===== config.mk =====
export PLATFORM = ihp-sg13g2
export DESIGN_NAME = ws2812_rx_flat
export DESIGN_NICKNAME = d
export VERILOG_FILES = /design/src/rtl/ws2812_rx_if.sv /design/src/rtl/ws2812_rx.sv /design/src/flat_wrapper.sv
export SDC_FILE = /design/constraint.sdc
export NUM_CORES = 1
export LEC_CHECK = 0
export BUFFER_PORTS_ARGS = -buffer_cell sg13g2_buf_2
export CAP_MARGIN = 20
export CORE_MARGIN = 18
export CORE_UTILIZATION = 50
export DETAILED_ROUTE_END_ITERATION = 6
export GPL_ROUTABILITY_DRIVEN = 0
export PLACE_DENSITY = 0.71
export SLEW_MARGIN = 20
export SYNTH_ARGS = -nofsm -noshare
export SYNTH_HDL_FRONTEND = slang
export SYNTH_SLANG_ARGS = --single-unit

===== constraint.sdc =====
create_clock -name clk -period 2.9 [get_ports clk]
set_input_delay 0.145 -clock clk [delete_from_list [all_inputs] [get_ports clk]]
set_output_delay 0.145 -clock clk [all_outputs]
set_load 0.02 [all_outputs]

===== src/rtl/ws2812_rx_if.sv =====
// Decoded-pixel output bundle of the WS2812 line receiver.
// The decoder drives the master side; the consumer listens on the slave side.
interface ws2812_rx_if;
    logic [23:0] pixel_data;
    logic        pixel_valid;
    logic [7:0]  pixel_idx;
    logic        frame_done;
    logic        frame_err;

    modport master (
        output pixel_data, pixel_valid, pixel_idx, frame_done, frame_err
    );

    modport slave (
        input  pixel_data, pixel_valid, pixel_idx, frame_done, frame_err
    );
endinterface


===== src/rtl/ws2812_rx.sv =====
// WS2812 single-wire decoder: classifies high-pulse widths into bits, builds GRB words, flags frames.
// Optional macro WS2812_RX_FWD_EN turns dout into a chained-LED style forwarded data line.
module ws2812_rx #(
    parameter int CLK_FREQ   = 10_000_000,
    parameter int BIT_THRESH = 6,
    parameter int MIN_HIGH   = 2,
    parameter int MAX_HIGH   = 12,
    parameter int RES        = 500
) (
    input  logic        clk,
    input  logic        rst_n,
    input  logic        din,
    output logic        dout,
    ws2812_rx_if.master px
);

    localparam int CW = (RES > 2) ? $clog2(RES) : 1;
    localparam int HW = $clog2(MAX_HIGH + 1);
    localparam logic [CW-1:0] RES_LAST   = CW'(RES - 1);
    localparam logic [HW-1:0] HIGH_MAX   = HW'(MAX_HIGH);
    localparam logic [HW-1:0] HIGH_MIN   = HW'(MIN_HIGH);
    localparam logic [HW-1:0] HIGH_THR   = HW'(BIT_THRESH);

    if (CLK_FREQ <= 0 || MIN_HIGH < 1 || BIT_THRESH <= MIN_HIGH ||
        MAX_HIGH < BIT_THRESH || RES < 2) begin : g_bad_cfg
        $error("ws2812_rx: inconsistent timing parameters");
    end

    typedef enum logic [1:0] {
        WAIT_RES,
        IDLE,
        HIGH,
        LOW
    } state_t;

    logic [1:0]    sync_reg;
    logic          din_s;

    state_t        state_reg,       state_next;
    logic [CW-1:0] low_cnt_reg,     low_cnt_next;
    logic [HW-1:0] high_cnt_reg,    high_cnt_next;
    logic [4:0]    bit_cnt_reg,     bit_cnt_next;
    logic [23:0]   shift_reg,       shift_next;
    logic [23:0]   pixel_data_reg,  pixel_data_next;
    logic          pixel_valid_reg, pixel_valid_next;
    logic [7:0]    pixel_idx_reg,   pixel_idx_next;
    logic          frame_done_reg,  frame_done_next;
    logic          frame_err_reg,   frame_err_next;
    logic          bit_val;

    assign din_s = sync_reg[1];

    always_ff @(posedge clk) begin
        if (!rst_n) begin
            sync_reg        <= '0;
            state_reg       <= WAIT_RES;
            low_cnt_reg     <= '0;
            high_cnt_reg    <= '0;
            bit_cnt_reg     <= '0;
            shift_reg       <= '0;
            pixel_data_reg  <= '0;
            pixel_valid_reg <= 1'b0;
            pixel_idx_reg   <= '0;
            frame_done_reg  <= 1'b0;
            frame_err_reg   <= 1'b0;
        end else begin
            sync_reg        <= {sync_reg[0], din};
            state_reg       <= state_next;
            low_cnt_reg     <= low_cnt_next;
            high_cnt_reg    <= high_cnt_next;
            bit_cnt_reg     <= bit_cnt_next;
            shift_reg       <= shift_next;
            pixel_data_reg  <= pixel_data_next;
            pixel_valid_reg <= pixel_valid_next;
            pixel_idx_reg   <= pixel_idx_next;
            frame_done_reg  <= frame_done_next;
            frame_err_reg   <= frame_err_next;
        end
    end

    always_comb begin
        state_next       = state_reg;
        low_cnt_next     = low_cnt_reg;
        high_cnt_next    = high_cnt_reg;
        bit_cnt_next     = bit_cnt_reg;
        shift_next       = shift_reg;
        pixel_data_next  = pixel_data_reg;
        pixel_valid_next = 1'b0;
        frame_done_next  = 1'b0;
        frame_err_next   = 1'b0;
        bit_val          = (high_cnt_reg >= HIGH_THR);
        // The index advances the cycle after a word strobe so the strobe carries its own index.
        pixel_idx_next   = (pixel_valid_reg && pixel_idx_reg != 8'hFF) ? pixel_idx_reg + 8'd1
                                                                        : pixel_idx_reg;

        unique case (state_reg)
            WAIT_RES: begin
                if (din_s) begin
                    low_cnt_next = '0;
                end else if (low_cnt_reg == RES_LAST) begin
                    low_cnt_next = '0;
                    state_next   = IDLE;
                end else begin
                    low_cnt_next = low_cnt_reg + 1'b1;
                end
            end

            IDLE: begin
                if (din_s) begin
                    high_cnt_next = HW'(1);
                    state_next    = HIGH;
                end
            end

            HIGH: begin
                if (din_s) begin
                    // Overlong pulse is flagged as soon as it passes the limit, not at its end.
                    if (high_cnt_reg == HIGH_MAX) begin
                        frame_err_next = 1'b1;
                        bit_cnt_next   = '0;
                        pixel_idx_next = '0;
                        low_cnt_next   = '0;
                        state_next     = WAIT_RES;
                    end else begin
                        high_cnt_next = high_cnt_reg + 1'b1;
                    end
                end else if (high_cnt_reg < HIGH_MIN) begin
                    frame_err_next = 1'b1;
                    bit_cnt_next   = '0;
                    pixel_idx_next = '0;
                    low_cnt_next   = '0;
                    state_next     = WAIT_RES;
                end else begin
                    shift_next   = {shift_reg[22:0], bit_val};
                    low_cnt_next = CW'(1);
                    state_next   = LOW;
                    if (bit_cnt_reg == 5'd23) begin
                        pixel_data_next  = {shift_reg[22:0], bit_val};
                        pixel_valid_next = 1'b1;
                        bit_cnt_next     = '0;
                    end else begin
                        bit_cnt_next = bit_cnt_reg + 5'd1;
                    end
                end
            end

            LOW: begin
                if (din_s) begin
                    high_cnt_next = HW'(1);
                    state_next    = HIGH;
                end else if (low_cnt_reg == RES_LAST) begin
                    // Latch gap: a partial word makes the whole frame malformed.
                    frame_done_next = (bit_cnt_reg == 5'd0);
                    frame_err_next  = (bit_cnt_reg != 5'd0);
                    bit_cnt_next    = '0;
                    pixel_idx_next  = '0;
                    low_cnt_next    = '0;
                    state_next      = IDLE;
                end else begin
                    low_cnt_next = low_cnt_reg + 1'b1;
                end
            end

            default: state_next = WAIT_RES;
        endcase
    end

    assign px.pixel_data  = pixel_data_reg;
    assign px.pixel_valid = pixel_valid_reg;
    assign px.pixel_idx   = pixel_idx_reg;
    assign px.frame_done  = frame_done_reg;
    assign px.frame_err   = frame_err_reg;

`ifdef WS2812_RX_FWD_EN
    logic fwd_active_reg;
    logic dout_reg;

    // Word 0 is consumed locally; everything after it is passed down the chain.
    always_ff @(posedge clk) begin
        if (!rst_n) begin
            fwd_active_reg <= 1'b0;
            dout_reg       <= 1'b0;
        end else begin
            if (frame_done_reg || frame_err_reg) begin
                fwd_active_reg <= 1'b0;
            end else if (pixel_valid_reg) begin
                fwd_active_reg <= 1'b1;
            end
            dout_reg <= din_s & fwd_active_reg;
        end
    end

    assign dout = dout_reg;
`else
    assign dout = 1'b0;
`endif

endmodule


===== src/flat_wrapper.sv =====
// flat-port wrapper written by rule: the top's interface ports become plain ports
module ws2812_rx_flat 
#(
    parameter int CLK_FREQ   = 10_000_000,
    parameter int BIT_THRESH = 6,
    parameter int MIN_HIGH   = 2,
    parameter int MAX_HIGH   = 12,
    parameter int RES        = 500
)
  (clk, rst_n, din, dout, px_pixel_data, px_pixel_valid, px_pixel_idx, px_frame_done, px_frame_err);
  ws2812_rx_if px_i ();
  input  logic clk;
  input  logic rst_n;
  input  logic din;
  output logic dout;
  output wire logic [$bits(px_i.pixel_data)-1:0] px_pixel_data;
  output wire logic [$bits(px_i.pixel_valid)-1:0] px_pixel_valid;
  output wire logic [$bits(px_i.pixel_idx)-1:0] px_pixel_idx;
  output wire logic [$bits(px_i.frame_done)-1:0] px_frame_done;
  output wire logic [$bits(px_i.frame_err)-1:0] px_frame_err;
  assign px_pixel_data = px_i.pixel_data;
  assign px_pixel_valid = px_i.pixel_valid;
  assign px_pixel_idx = px_i.pixel_idx;
  assign px_frame_done = px_i.frame_done;
  assign px_frame_err = px_i.frame_err;
  ws2812_rx #(.CLK_FREQ(CLK_FREQ), .BIT_THRESH(BIT_THRESH), .MIN_HIGH(MIN_HIGH), .MAX_HIGH(MAX_HIGH), .RES(RES)) u_core (.clk(clk), .rst_n(rst_n), .din(din), .dout(dout), .px(px_i));
endmodule

===== ihp-sg13g2_excerpts/config.mk =====
# Some lines of ihp-sg13g2/config.mk
# A value set with ?= is a default, which the design's own settings replace.
export DONT_USE_CELLS += \
sg13g2_lgcp_1 \
sg13g2_sighold \
sg13g2_slgcp_1 \
sg13g2_dfrbp_2
export IO_PLACER_V ?= Metal2
export IO_PLACER_H ?= Metal3
export MIN_ROUTING_LAYER    ?= Metal2
export MAX_ROUTING_LAYER    ?= Metal5

===== ihp-sg13g2_excerpts/tech.lef =====
# Some lines of ihp-sg13g2/lef/sg13g2_tech.lef
LAYER Metal1
  TYPE ROUTING ;
  DIRECTION HORIZONTAL ;
  PITCH 0.42 ;
  WIDTH 0.16 ;
END Metal1
LAYER Metal2
  TYPE ROUTING ;
  DIRECTION VERTICAL ;
  PITCH 0.48 ;
  WIDTH 0.20 ;
END Metal2
LAYER Metal3
  TYPE ROUTING ;
  DIRECTION HORIZONTAL ;
  PITCH 0.42 ;
  WIDTH 0.20 ;
END Metal3
LAYER Metal4
  TYPE ROUTING ;
  DIRECTION VERTICAL ;
  PITCH 0.48 ;
  WIDTH 0.20 ;
END Metal4
LAYER Metal5
  TYPE ROUTING ;
  DIRECTION HORIZONTAL ;
  PITCH 0.42 ;
  WIDTH 0.20 ;
END Metal5
# Some lines of ihp-sg13g2/lef/sg13g2_stdcell.lef
SITE CoreSite
  CLASS CORE ;
  SIZE 0.48 BY 3.78 ;
END CoreSite

===== ihp-sg13g2_excerpts/setRC.tcl =====
# Some lines of ihp-sg13g2/setRC.tcl
# kohm/um and pF/um, for estimates until the routed wires are extracted.
set_layer_rc -layer Metal2 -resistance 2.53519E-03 -capacitance 1.69121E-04
set_layer_rc -layer Metal3 -resistance 1.54329E-03 -capacitance 1.82832E-04
set_layer_rc -layer Metal4 -resistance 6.31424E-04 -capacitance 1.66454E-04
set_layer_rc -layer Metal5 -resistance 6.84051E-04 -capacitance 8.57431E-05
set_wire_rc -signal -resistance 2.07259E-03 -capacitance 1.73072E-04
set_wire_rc -clock -resistance 2.48603E-03 -capacitance 1.44812E-04

===== ihp-sg13g2_excerpts/cells.lib =====
/* Parts of the Liberty data used for synthesis and timing (excerpt, values as in the source).
   Cells: for some kinds of gate, the type with the most total area after synthesis of the first
   run. Some cells of the worst setup path after layout of the first run are included. Delay tables
   are given for some arcs of that path, cut to the rows and columns near its slews and loads. Where
   several tables fit an arc's edges, the slowest sets its delay; tables that set no delay on this
   path are left out. Further tables are examples, with their first few index points only. Other
   cells, attributes and tables are omitted. */
/* ihp-sg13g2/lib/sg13g2_stdcell_typ_1p20V_25C.lib */
library (sg13g2_stdcell_typ_1p20V_25C) {
  delay_model : table_lookup;
  capacitive_load_unit (1,pf);
  leakage_power_unit : "1pW";
  time_unit : "1ns";
  voltage_unit : "1V";
  input_threshold_pct_fall : 50;
  input_threshold_pct_rise : 50;
  nom_temperature : 25;
  nom_voltage : 1.2;
  output_threshold_pct_fall : 50;
  output_threshold_pct_rise : 50;
  slew_lower_threshold_pct_fall : 20;
  slew_lower_threshold_pct_rise : 20;
  slew_upper_threshold_pct_fall : 80;
  slew_upper_threshold_pct_rise : 80;
  operating_conditions (sg13g2_stdcell_typ_1p20V_25C) {
    process : 1;
    temperature : 25;
    voltage : 1.2;
  }
  lu_table_template (TIMING_DELAY_7x7ds1) {
    variable_1 : input_net_transition;
    variable_2 : total_output_net_capacitance;
  }
  power_lut_template (passive_POWER_7x1ds1) {
    variable_1 : input_transition_time;
  }
  cell (sg13g2_a21oi_1) {
    area : 9.072;
    cell_leakage_power : 114.477;
    pin (Y) {
      direction : "output";
      function : "!((A1*A2)+B1)";
    }
    pin (A1) {
      direction : "input";
      capacitance : 0.00301392;
      rise_capacitance : 0.00298592;
      fall_capacitance : 0.00304192;
    }
    pin (A2) {
      direction : "input";
      capacitance : 0.00304949;
      rise_capacitance : 0.00309582;
      fall_capacitance : 0.00300316;
    }
    pin (B1) {
      direction : "input";
      capacitance : 0.00287829;
      rise_capacitance : 0.0029488;
      fall_capacitance : 0.00280779;
    }
  }
  cell (sg13g2_and2_1) {
    area : 9.072;
    pin (X) {
      direction : "output";
      function : "(A*B)";
      timing () {
        related_pin : "B";
        timing_sense : positive_unate;
        timing_type : combinational;
        cell_rise (TIMING_DELAY_7x7ds1) {
          index_1 ("0.0186, 0.0966, 0.174");
          index_2 ("0.001, 0.0234");
          values ( \
            "0.0708644, 0.139707", \
            "0.101782, 0.171414", \
            "0.12286, 0.19369" \
          );
        }
      }
    }
    pin (A) {
      direction : "input";
      capacitance : 0.00254256;
      rise_capacitance : 0.00254437;
      fall_capacitance : 0.00254074;
    }
    pin (B) {
      direction : "input";
      capacitance : 0.00253612;
      rise_capacitance : 0.0025895;
      fall_capacitance : 0.00248274;
    }
  }
  cell (sg13g2_buf_2) {
    area : 9.072;
    pin (X) {
      direction : "output";
      function : "A";
      timing () {
        related_pin : "A";
        timing_sense : positive_unate;
        timing_type : combinational;
        cell_fall (TIMING_DELAY_7x7ds1) {
          index_1 ("0.3294, 0.6408");
          index_2 ("0.001, 0.0468, 0.078, 0.1296");
          values ( \
            "0.154834, 0.224317, 0.259635, 0.317004", \
            "0.200369, 0.278554, 0.314848, 0.371552" \
          );
        }
      }
    }
    pin (A) {
      direction : "input";
      capacitance : 0.00261926;
      rise_capacitance : 0.002663;
      fall_capacitance : 0.00257552;
    }
  }
  cell (sg13g2_dfrbpq_1) {
    area : 48.9888;
    cell_leakage_power : 510.516;
    pin (Q) {
      direction : "output";
      function : "IQ";
      timing () {
        related_pin : "CLK";
        timing_sense : non_unate;
        timing_type : rising_edge;
        cell_rise (TIMING_DELAY_7x7ds1) {
          index_1 ("0.0186, 0.0966");
          index_2 ("0.001, 0.0234, 0.039");
          values ( \
            "0.156312, 0.221556, 0.264872", \
            "0.193883, 0.259702, 0.303134" \
          );
        }
      }
    }
    pin (CLK) {
      direction : "input";
      capacitance : 0.00276968;
      rise_capacitance : 0.00296935;
      fall_capacitance : 0.00253673;
      internal_power () {
        rise_power (passive_POWER_7x1ds1) {
          index_1 ("0.0186, 0.0966");
          values ( \
            "0.0110468, 0.0106605" \
          );
        }
      }
    }
    pin (D) {
      direction : "input";
      capacitance : 0.00141962;
      rise_capacitance : 0.00140953;
      fall_capacitance : 0.00142972;
    }
    pin (RESET_B) {
      direction : "input";
      capacitance : 0.00508666;
      rise_capacitance : 0.00509659;
      fall_capacitance : 0.00507838;
    }
    ff (IQ,IQN) {
      clear : "RESET_B'";
      clocked_on : "CLK";
      next_state : "D";
    }
  }
  cell (sg13g2_mux2_1) {
    area : 18.144;
    cell_leakage_power : 246.339;
    pin (X) {
      direction : "output";
      function : "(!S*A0)+(S*A1)";
      timing () {
        related_pin : "S";
        timing_sense : negative_unate;
        timing_type : combinational;
        when : "(A0 * !A1)";
        cell_rise (TIMING_DELAY_7x7ds1) {
          index_1 ("0.0186, 0.0966");
          index_2 ("0.001, 0.0234, 0.039");
          values ( \
            "0.115562, 0.184804, 0.228487", \
            "0.148863, 0.218209, 0.261906" \
          );
        }
      }
    }
    pin (A0) {
      direction : "input";
      capacitance : 0.00278055;
      rise_capacitance : 0.00282301;
      fall_capacitance : 0.00273808;
    }
    pin (A1) {
      direction : "input";
      capacitance : 0.00288461;
      rise_capacitance : 0.0029269;
      fall_capacitance : 0.00284232;
    }
    pin (S) {
      direction : "input";
      capacitance : 0.00505031;
      rise_capacitance : 0.00509659;
      fall_capacitance : 0.00500403;
    }
  }
}

### Use of the excerpt's cells after synthesis of the first run

Cells by type
* dfrbpq_1: number 80, area of all instances 3919.1 um2
* mux2_1: number 25, area of all instances 453.6 um2
* a21oi_1: number 44, area of all instances 399.2 um2
* and2_1: number 35, area of all instances 317.5 um2
* buf_2: number 1, area of all instances 9.1 um2
* other types (27): number 203, area of all instances 1826.9 um2
* total: number 388, area of all instances 6925.3 um2

### Cell delays on the worst setup path of the routed design of the first run

Extracted parasitics: loads include the wires, and delays are computed at the effective capacitance, not at the whole load.

* path type: register -> register
* launch clock arrival: 0.3249 ns

Arc by arc
* dfrbpq_1: pins CLK -> Q, edges rise -> rise, wire delay to the input 0.0000 ns, input transition 0.0331 ns, load capacitance 0.0210 pF, arc delay 0.2215 ns
* inv_1: pins A -> Y, edges rise -> fall, wire delay to the input 0.0001 ns, input transition 0.0923 ns, load capacitance 0.0206 pF, arc delay 0.1057 ns
* nor4_2: pins A -> Y, edges fall -> rise, wire delay to the input 0.0002 ns, input transition 0.0862 ns, load capacitance 0.0276 pF, arc delay 0.2930 ns
* nand4_1: pins C -> Y, edges rise -> fall, wire delay to the input 0.0004 ns, input transition 0.2811 ns, load capacitance 0.0527 pF, arc delay 0.5796 ns
* buf_2: pins A -> X, edges fall -> fall, wire delay to the input 0.0008 ns, input transition 0.5928 ns, load capacitance 0.0499 pF, arc delay 0.2736 ns
* mux2_1: pins S -> X, edges fall -> rise, wire delay to the input 0.0005 ns, input transition 0.0960 ns, load capacitance 0.0056 pF, arc delay 0.1627 ns
* and2_1: pins B -> X, edges rise -> rise, wire delay to the input 0.0001 ns, input transition 0.0408 ns, load capacitance 0.0037 pF, arc delay 0.0880 ns

* arrival: 2.0510 ns
* data required time: 3.1107 ns
* path slack: 1.0597 ns

==> results.md, run 1 <==
Die:
- The die covers 23620 µm².
- The design received a total of 0 well taps at floorplan.
- The core region is 13280 µm².
- The starting utilization of the core area is 0.5214.
- The width of the chip is 153.7 µm.
- 39 I/O pins were placed.
- The floorplan has 30 rows.
- The height of the die is 153.7 µm.

Logic synthesis:
- The library cell with the largest summed area after synthesis is dfrbpq_1.
- The most used flip-flop cell after synthesis is dfrbpq_1.
- The cell area after synthesis is 6926 µm².
- The count of warnings emitted by yosys is 1.
- The most common cell in the netlist is dfrbpq_1.
- The number of flip-flops and latches in the synthesized netlist is 80.
- A synthesized cell averages 17.85 µm².
- After synthesis, the cell types taking the most area are dfrbpq_1 57%, mux2_1 6.5%, a21oi_1 5.8%, and2_1 4.6%, nand2_1 4.0%.
- In the synthesized netlist, the cells that appear most often are 80 x dfrbpq_1, 44 x a21oi_1, 38 x nand2_1, 35 x and2_1, 25 x mux2_1.
- The share of the yosys chip area belonging to registers is 0.5659.
- The area fraction of the dominant cell type after synthesis is 0.5659.
- The number of different library cells used by synthesis comes to 32.
- After technology mapping, the gate count stands at 388.

Detailed routing:
- The detail route stage leaves a number of antenna-violating nets equal to 0.
- The pre-antenna-repair detailed-routing pass consisted of 4 iterations.
- The via density per instance is 5.487.
- Dividing the detail-routed wire length by the instance count gives 20.06 µm.
- After detailed routing, the number of remaining DRC violations is 0.
- The number of vias after detailed routing is 2875.
- The total wire length after detailed routing is 10510 µm.
- The detailed router's first-iteration violation count is 221.

STA:
- The number of pins with negative max-slew slack in the final report is 0.
- The final worst-path setup slack is 1.060 ns.
- The max-fanout violation count came to 1.
- Setup repair after global routing left no endpoint under its margin.
- The worst hold slack after final layout is 0.09336 ns.
- At the pin with the least slew margin, the transition time is 0.5928 ns.
- The post-layout minimum cycle time is 1.840 ns.
- The remaining max-slew budget at the tightest pin is 0.7636.
- The final hold violation count was 0.
- For this run, the top clock speed supported by timing is 543.4 MHz.
- In the finished design, the share of the clock period the worst path needs comes to 0.6346.
- The final number of setup-violating endpoints is 0.
- Across the routed clock network, the largest skew measured is 0.003333 ns.
- Setup total negative slack on the finished layout was measured at 0 ns.

Clock network:
- TritonCTS built the clock tree.
- TritonCTS created 17 clock buffers.
- The number of buffers on the longest clock path is 2.
- In this run, post-CTS repair resized a total of 0 instances.
- The tree built by TritonCTS fans out to 80 sinks.
- Clock tree synthesis selected as its root buffer the cell buf_4.
- For the worst-skew pair, the clock arrives at the later sink with an insertion delay of 0.33 ns.
- The post-CTS clock slew at the launch and capture registers of the worst setup and hold paths is 0.03 ns.
- The number of buffers added for setup after CTS is 0.
- The clock tree synthesis step divided the H-tree into 4 levels.

Status:
- The final reports fail on fanout limit.
- The run finished, with violations left.

Min path:
- The number of stages on the worst hold path is 3.
- The path category of the worst min-delay check is input pin to flop.

Power and ir drop:
- For this design the ratio of total power to cell area is 269.9 nW/µm².
- In this run the static leakage power is 351.0 nW.
- The share of total power dissipated in the clock network is 0.308.
- The proportion of total power due to net switching is 0.1366.
- The total power is 2.226 mW.
- Of the total power, combinational logic draws 0.018.
- IR analysis of the VDD net gives a maximum drop of 4.782 mV.
- The internal portion of the total power is 1.921 mW.
- The sequential cell fraction of total power is 0.674.
- For this design the total switching power over the nets is 0.3040 mW.

GRT:
- The initial antenna violation count is 0.
- The maximum number of pins on one net before global-route repair is 17.
- The global-route wire length before repair is 17910 µm.
- After global routing the overflow that remains totals 0.
- The via count of the first global-routing pass is 3027.
- In the global route stage, overall resource usage came out at 0.06505.

Placed design:
- The post-placement setup slack is 1.093 ns.
- The number of I/O port buffers is 37.
- Detailed placement finished with a half-perimeter wire length of 7999 µm.
- In this run, placement finished with an instance count of 506.

Final layout:
- The final layout contains 529 nets.
- The share of final-layout standard cells stronger than drive strength 1 is 0.1107.
- The number of antenna diodes in the final layout is 0.
- The final-layout fill cell count is 702.
- The number of standard cells in the layout, taps in and fillers out is 524.
- The area growth from synthesis to layout is 19.05%.
- The register with the most flip-flops in the layout has 24 of them.

Setup path:
- The worst endpoint required time is 3.11 ns.
- The kind of critical path is flop to flop.
- For the worst flop-to-flop path, the logic depth is 6.
- At the worst endpoint, the arrival time is 2.05 ns.
- The element type at the critical path start is a flop.
- The maximum net fanout on the critical path is 8.
- Across all register-to-register paths, the minimum setup slack is 1.06 ns.
- The category of the worst setup path capture point is a flop.

Job:
- The tool flagged a number of max-cap violations equal to 0.
[worst max-delay path, stage by stage (launching register included)]
cell and delay [ns]:
dfrbpq_1 0.22, inv_1 0.11, nor4_2 0.29, nand4_1 0.58, buf_2 0.27, mux2_1 0.16
and2_1 0.09
[layout make-up]
type                    count  area (µm²)  area share
clock buffers              17       391.9     0.04754
flip-flops and latches     80        3919      0.4754
multi-input cells         275        2765      0.3354
tie cells                  81       587.9     0.07130
repair buffers             63       537.1     0.06514
inverters                   8       43.55    0.005282
[power by group through the flow]
stage,sequential [mW],clock (mW),combinational (mW)
after floorplan,1.51,0,0.0294
after global routing,1.50,0.749,0.0469
after detailed placement,1.52,0,0.0379
final,1.50,0.686,0.0399
after global placement,1.52,0,0.0372
after CTS,1.50,0.706,0.0388
[metrics by stage]
stage	instance area (µm²)	utilization
final	8245	0.6208
after floorplan	7499	-
after detailed placement	7836	0.5900
after global placement	7836	0.5900
after global routing	8245	0.6208
after CTS	8245	0.6208
[placed cells by master (no fill, tap or decap), types with 2 or more instances in the layout]
cell | Yosys | layout
a21oi_1 | 44 | 44
nor4_1 | 3 | 3
buf_2 | 1 | 39
xnor2_1 | 3 | 3
nand2b_1 | 24 | 24
or3_1 | 5 | 5
dfrbpq_1 | 80 | 80
and2_1 | 35 | 35
nand3b_1 | 2 | 2
tiehi | 1 | 80
nand3_1 | 8 | 8
or2_1 | 3 | 3
mux2_1 | 25 | 25
buf_8 | 0 | 16
inv_1 | 8 | 8
and3_1 | 3 | 3
a22oi_1 | 6 | 6
nand4_1 | 8 | 8
buf_1 | 20 | 23
nor2_1 | 19 | 19
or4_1 | 2 | 2
nor3_1 | 15 | 15
nor2b_1 | 5 | 5
o21ai_1 | 18 | 18
xor2_1 | 2 | 2
nand2_1 | 38 | 38
a21o_1 | 3 | 3
[metal layers]
layer / wire [µm] / up-vias / track usage
Metal1: - / 1587 / -
Metal2: 5790 / 1253 / 0.1649
Metal5: 0 / - / 0
Metal3: 4579 / 35 / 0.1026
Metal4: 141 / 0 / 0.0001947
[worst paths after layout]
kind,from,end
setup / recovery,u_core.state_reg[1]$_SDFFE_PN0P_,u_core.px.pixel_data[7]$_SDFFE_PN0P_
hold / removal,rst_n,u_core.shift_reg[16]$_SDFFE_PN0P_
setup reg to reg,u_core.state_reg[1]$_SDFFE_PN0P_,u_core.px.pixel_data[7]$_SDFFE_PN0P_
hold reg to reg,u_core.sync_reg[0]$_SDFF_PN0_,u_core.sync_reg[1]$_SDFF_PN0_
[cell families after synthesis]
| kind of cell | after synthesis | synth area share |
|---|---|---|
| AO/OA/AOI/OAI | 72 | 0.09822 |
| AND/OR/NAND/NOR | 173 | 0.2251 |
| flip-flops | 80 | 0.5659 |
| XOR/XNOR | 5 | 0.01048 |
| multiplexers | 25 | 0.06550 |
| buffers and inverters | 31 | 0.03275 |
| other | 2 | 0.002096 |
[what timing repair did]
item,CTS,global route
endpoints found under the hold margin,1,0
endpoints found under the setup margin,0,0
hold buffers,1,0
Power figures use the tool's default switching activity.
==> run 2, diff against run 1 <==
- ABC_AREA: not set -> 1
- PLACE_DENSITY: 0.71 -> 0.72
- clock period: 2.9 -> 1.8 ns (I/O delays scaled with it)
==> run 2 against run 1 <==
Effect of this change:
- the run still ends with fanout limit unresolved
- sequential power rose by 62%
- routed wire length rose by 2.3%
- sequential share of layout area rose by 0.61 points
- critical path depth rose by 3
- clock skew rose by 0.0042 ns
- first-iteration DRC count fell by 27%
- largest cell class unchanged
- highest routed layer unchanged
==> results.md, run 2 <==
Status:
- The flow ran to the end, but the final reports show violations.
- The final reports fail on fanout limit.

Min path:
- The number of stages on the worst hold path is 3 (unchanged).
- The path category of the worst min-delay check is input pin to flop.
- The hold-critical path endpoint is u_core.px.pixel_data[12]$_SDFFE_PN0P_.
- The hold path startpoint is rst_n.

STA:
- Setup repair after global routing left no endpoint under its margin.
- The number of pins with negative max-slew slack in the final report is 0 (unchanged).
- The final number of setup-violating endpoints came to 0 (unchanged).
- The worst hold slack after final layout came to 0.03178 ns (-0.06158 ns).
- The clock skew after layout is 0.007556 ns (+0.004224 ns).
- The total negative slack is 0 ns (unchanged).
- The max-fanout violation count is 1 (unchanged).
- The final worst-path cycle share is 0.8006 (+0.1660).
- The actual transition at the worst max-transition pin was 0.2461 ns (-0.3467 ns).
- The timing-limited maximum frequency was 693.9 MHz (+28%).
- The remaining max-slew budget at the tightest pin is 0.9019 (+0.1383).
- The final worst-path setup slack is 0.3590 ns (-0.7008 ns).
- The final hold violation count came to 0 (unchanged).
- The post-layout minimum cycle time is 1.441 ns (-0.3992 ns).

Setup path:
- The most prevalent standard cell on the critical path is buf_1.
- The number of cell instances on the worst register-to-register path was 9 (+3).
- The worst endpoint required time is 2.01 ns (-1.10 ns).
- Traced cell by cell, the critical path runs through inv_2 > nor2_2 > inv_1 > nor2_2 > buf_1 > buf_1 > buf_1 > o21ai_1 > a21oi_1.
- The element type at the critical path start is a flop.
- In this run the critical register-to-register path is captured at u_core.shift_reg[20]$_SDFFE_PN0P_.
- The startpoint of the lowest-slack register-to-register path is u_core.state_reg[1]$_SDFFE_PN0P_.
- The kind of critical path is flop to flop.
- For this design, the slowest cell found on the critical path is dfrbpq_1.
- The critical path's largest stage delay is 0.24 ns (-0.34 ns).
- The arrival time of data at the critical path endpoint came to 1.65 ns (-0.40 ns).
- The maximum net fanout on the critical path is 8 (unchanged).
- The flop-to-flop setup slack was 0.36 ns (-0.70 ns).
- The category of the worst setup path capture point is a flop.

Logic synthesis:
- The count of warnings emitted by yosys came to 1 (unchanged).
- The most common cell in the netlist is dfrbpq_1.
- The share of the yosys chip area belonging to registers is 0.5796 (+0.01365).
- Among all flip-flop cells after synthesis, the most frequent one is dfrbpq_1.
- The area fraction of the dominant cell type after synthesis is 0.5796 (+0.01365).
- The number of flip-flops and latches in the synthesized netlist is 80 (unchanged).
- The average cell area after synthesis is 15.91 µm² (-11%).
- Ranked by total cell area, the synthesized netlist is headed by dfrbpq_1 58%, o21ai_1 7.6%, a21oi_1 5.8%, nand2_1 5.6%, nand3_1 4.7%.
- The library cell with the largest summed area after synthesis is dfrbpq_1.
- After synthesis, the most frequently instantiated cells are 80 x dfrbpq_1, 57 x inv_1, 57 x o21ai_1, 52 x nand2_1, 43 x a21oi_1.
- The cell area after synthesis was 6762 µm² (-2.4%).
- The synthesized instance count was 425 (+9.5%).
- The count of unique library cells instantiated by Yosys came to 24 (-25%).

Final layout:
- The antenna diode instance count was 0 (unchanged).
- Compared with the post-synthesis result, the final layout area differs by 20.36%.
- The sequential standard cell area is 3919 µm² (unchanged).
- The flip-flop count of the largest register after layout was 24 (unchanged).
- The number of standard cells in the layout, taps in and fillers out is 569 (+8.6%).
- The final instance area is 8139 µm² (-1.3%).
- The utilization after layout came to 0.6205 (about the same).
- The number of nets in the layout came to 574 (+8.5%).
- In the layout the commonest cells are 80 x dfrbpq_1, 80 x tiehi, 57 x inv_1, 57 x o21ai_1, 52 x nand2_1.
- The area used by multi-input combinational logic was 2351 µm² (-15%).
- The final-layout fill cell count is 695 (-1.0%).
- The share of final-layout standard cells stronger than drive strength 1 came to 0.1160 (+0.005306).

Placed design:
- The placed cell count is 551 (+8.9%).
- The cell area after placement came to 7731 µm² (-1.3%).
- The number of I/O port buffers was 37 (unchanged).
- The half-perimeter wire length after placement is 8366 µm (+4.6%).
- The post-placement setup slack is 0.3909 ns (-0.7020 ns).

GRT:
- The global-route wire length before repair is 17940 µm (+0.16%).
- The overflow left after global routing is 0 (unchanged).
- The initial antenna violation count is 0 (unchanged).
- The global-route usage over all layers is 0.06676 (+0.001711).
- The maximum number of pins on one net before global-route repair is 17 (unchanged).
- The via count of the first global-routing pass was 3052 (+0.83%).

Detailed routing:
- The number of vias after detailed routing is 3020 (+5.0%).
- The via density per instance was 5.308 (-3.3%).
- The number of nets still failing antenna checks after routing is 0 (unchanged).
- The total wire length after detailed routing is 10760 µm (+2.3%).
- The number of iterations in the first detailed-routing pass is 5 (+1).
- The count of unresolved DRC violations after routing was 0 (unchanged).
- The detailed-route wire length per cell came to 18.90 µm (-5.8%).
- The detailed router's first-iteration violation count is 161 (-27%).

Clock network:
- The clock sink total is 80 (unchanged).
- The root buffer cell chosen for the clock tree is buf_4.
- The number of buffers added for setup after CTS is 0 (unchanged).
- The number of CTS-inserted buffers was 17 (unchanged).
- The number of buffers on the longest clock path is 2 (unchanged).
- The source-to-sink clock delay at the later pin of the worst-skew pair was 0.34 ns (about the same).
- The post-CTS clock slew at the launch and capture registers of the worst setup and hold paths was 0.03 ns (about the same).
- TritonCTS built the clock tree.
- The maximum level of the CTS H-tree is 4 (unchanged).

Die:
- The height of the die was 152.3 µm (-0.91%).
- The boundary pin count is 39 (unchanged).
- The number of rows created at floorplan is 30 (unchanged).
- The die footprint is 23190 µm² (-1.8%).
- The width of the chip is 152.3 µm (-0.91%).
- The starting utilization of the core area is 0.5155 (-0.005957).
- The number of tap cells added at floorplan is 0 (unchanged).
- The area inside the core boundary is 13120 µm² (-1.2%).

Power and ir drop:
- The static leakage is 347.7 nW (-0.95%).
- The total power divided by cell area is 446.4 nW/µm² (+65%).
- The total power is 3.634 mW (+63%).
- The peak ir drop on the vdd network is 4.583 mV (-4.2%).

Job:
- The number of violations of the max-capacitance limit is 0 (unchanged).
==> run 2: per-layer routing <==
layer / track usage / routed length, µm
Metal5: 0 / 0
Metal4: 0 / 312
Metal3: 0.09753 / 4415
Metal2: 0.1797 / 6027
==> run 2: area by class of cell <==
type / instances / area share
Inverter: 59 / 0.03990
Clock buffer: 17 / 0.04815
Sequential cell: 80 / 0.4815
Timing Repair Buffer: 66 / 0.06933
Multi-Input combinational cell: 266 / 0.2889
Tie cell: 81 / 0.07222
==> run 2: worst max path at each step <==
stage | cells past startpoint | to | slack (ns) | from
after floorplan | 9 | u_core.px.pixel_data[10]$_SDFFE_PN0P_ | 0.78 | u_core.state_reg[1]$_SDFFE_PN0P_
after global routing | 10 | u_core.px.pixel_data[5]$_SDFFE_PN0P_ | 0.22 | u_core.high_cnt_reg[1]$_SDFFE_PN0P_
final | 9 | u_core.shift_reg[20]$_SDFFE_PN0P_ | 0.36 | u_core.state_reg[1]$_SDFFE_PN0P_
after CTS | 9 | u_core.shift_reg[20]$_SDFFE_PN0P_ | 0.38 | u_core.state_reg[1]$_SDFFE_PN0P_
after detailed placement | 9 | u_core.shift_reg[20]$_SDFFE_PN0P_ | 0.39 | u_core.state_reg[1]$_SDFFE_PN0P_
after global placement | 9 | u_core.shift_reg[20]$_SDFFE_PN0P_ | 0.48 | u_core.state_reg[1]$_SDFFE_PN0P_
==> run 2: worst max-delay path: cells and delay by family (launching register included) <==
family	cells	cell delay, ns
AOI/OAI and AO/OA	2	0.15
buffers and inverters	5	0.66
DFF	1	0.24
and+or+nand+nor	2	0.26
==> run 2: cells by family after synthesis <==
logic type             after synthesis  synth area share
AND/OR/NAND/NOR                    155            0.1905
XOR/XNOR                            10           0.02147
AO/OA/AOI/OAI                      101            0.1358
flip-flops                          80            0.5796
buffers and inverters               77           0.07057
other                                2          0.002147
==> run 2: power by group <==
part	switching, mW	internal (mW)
Sequential	0.00932	2.42
Combinational	0.0730	0.0256
Clock	0.433	0.669
Total	0.515	3.12
==> run 2: what timing repair did <==
action                                  4_1_cts  5_1_grt
endpoints found under the setup margin        0        0
hold buffers                                  1        0
hold endpoints to repair                      1        0
resized for setup                             0        0
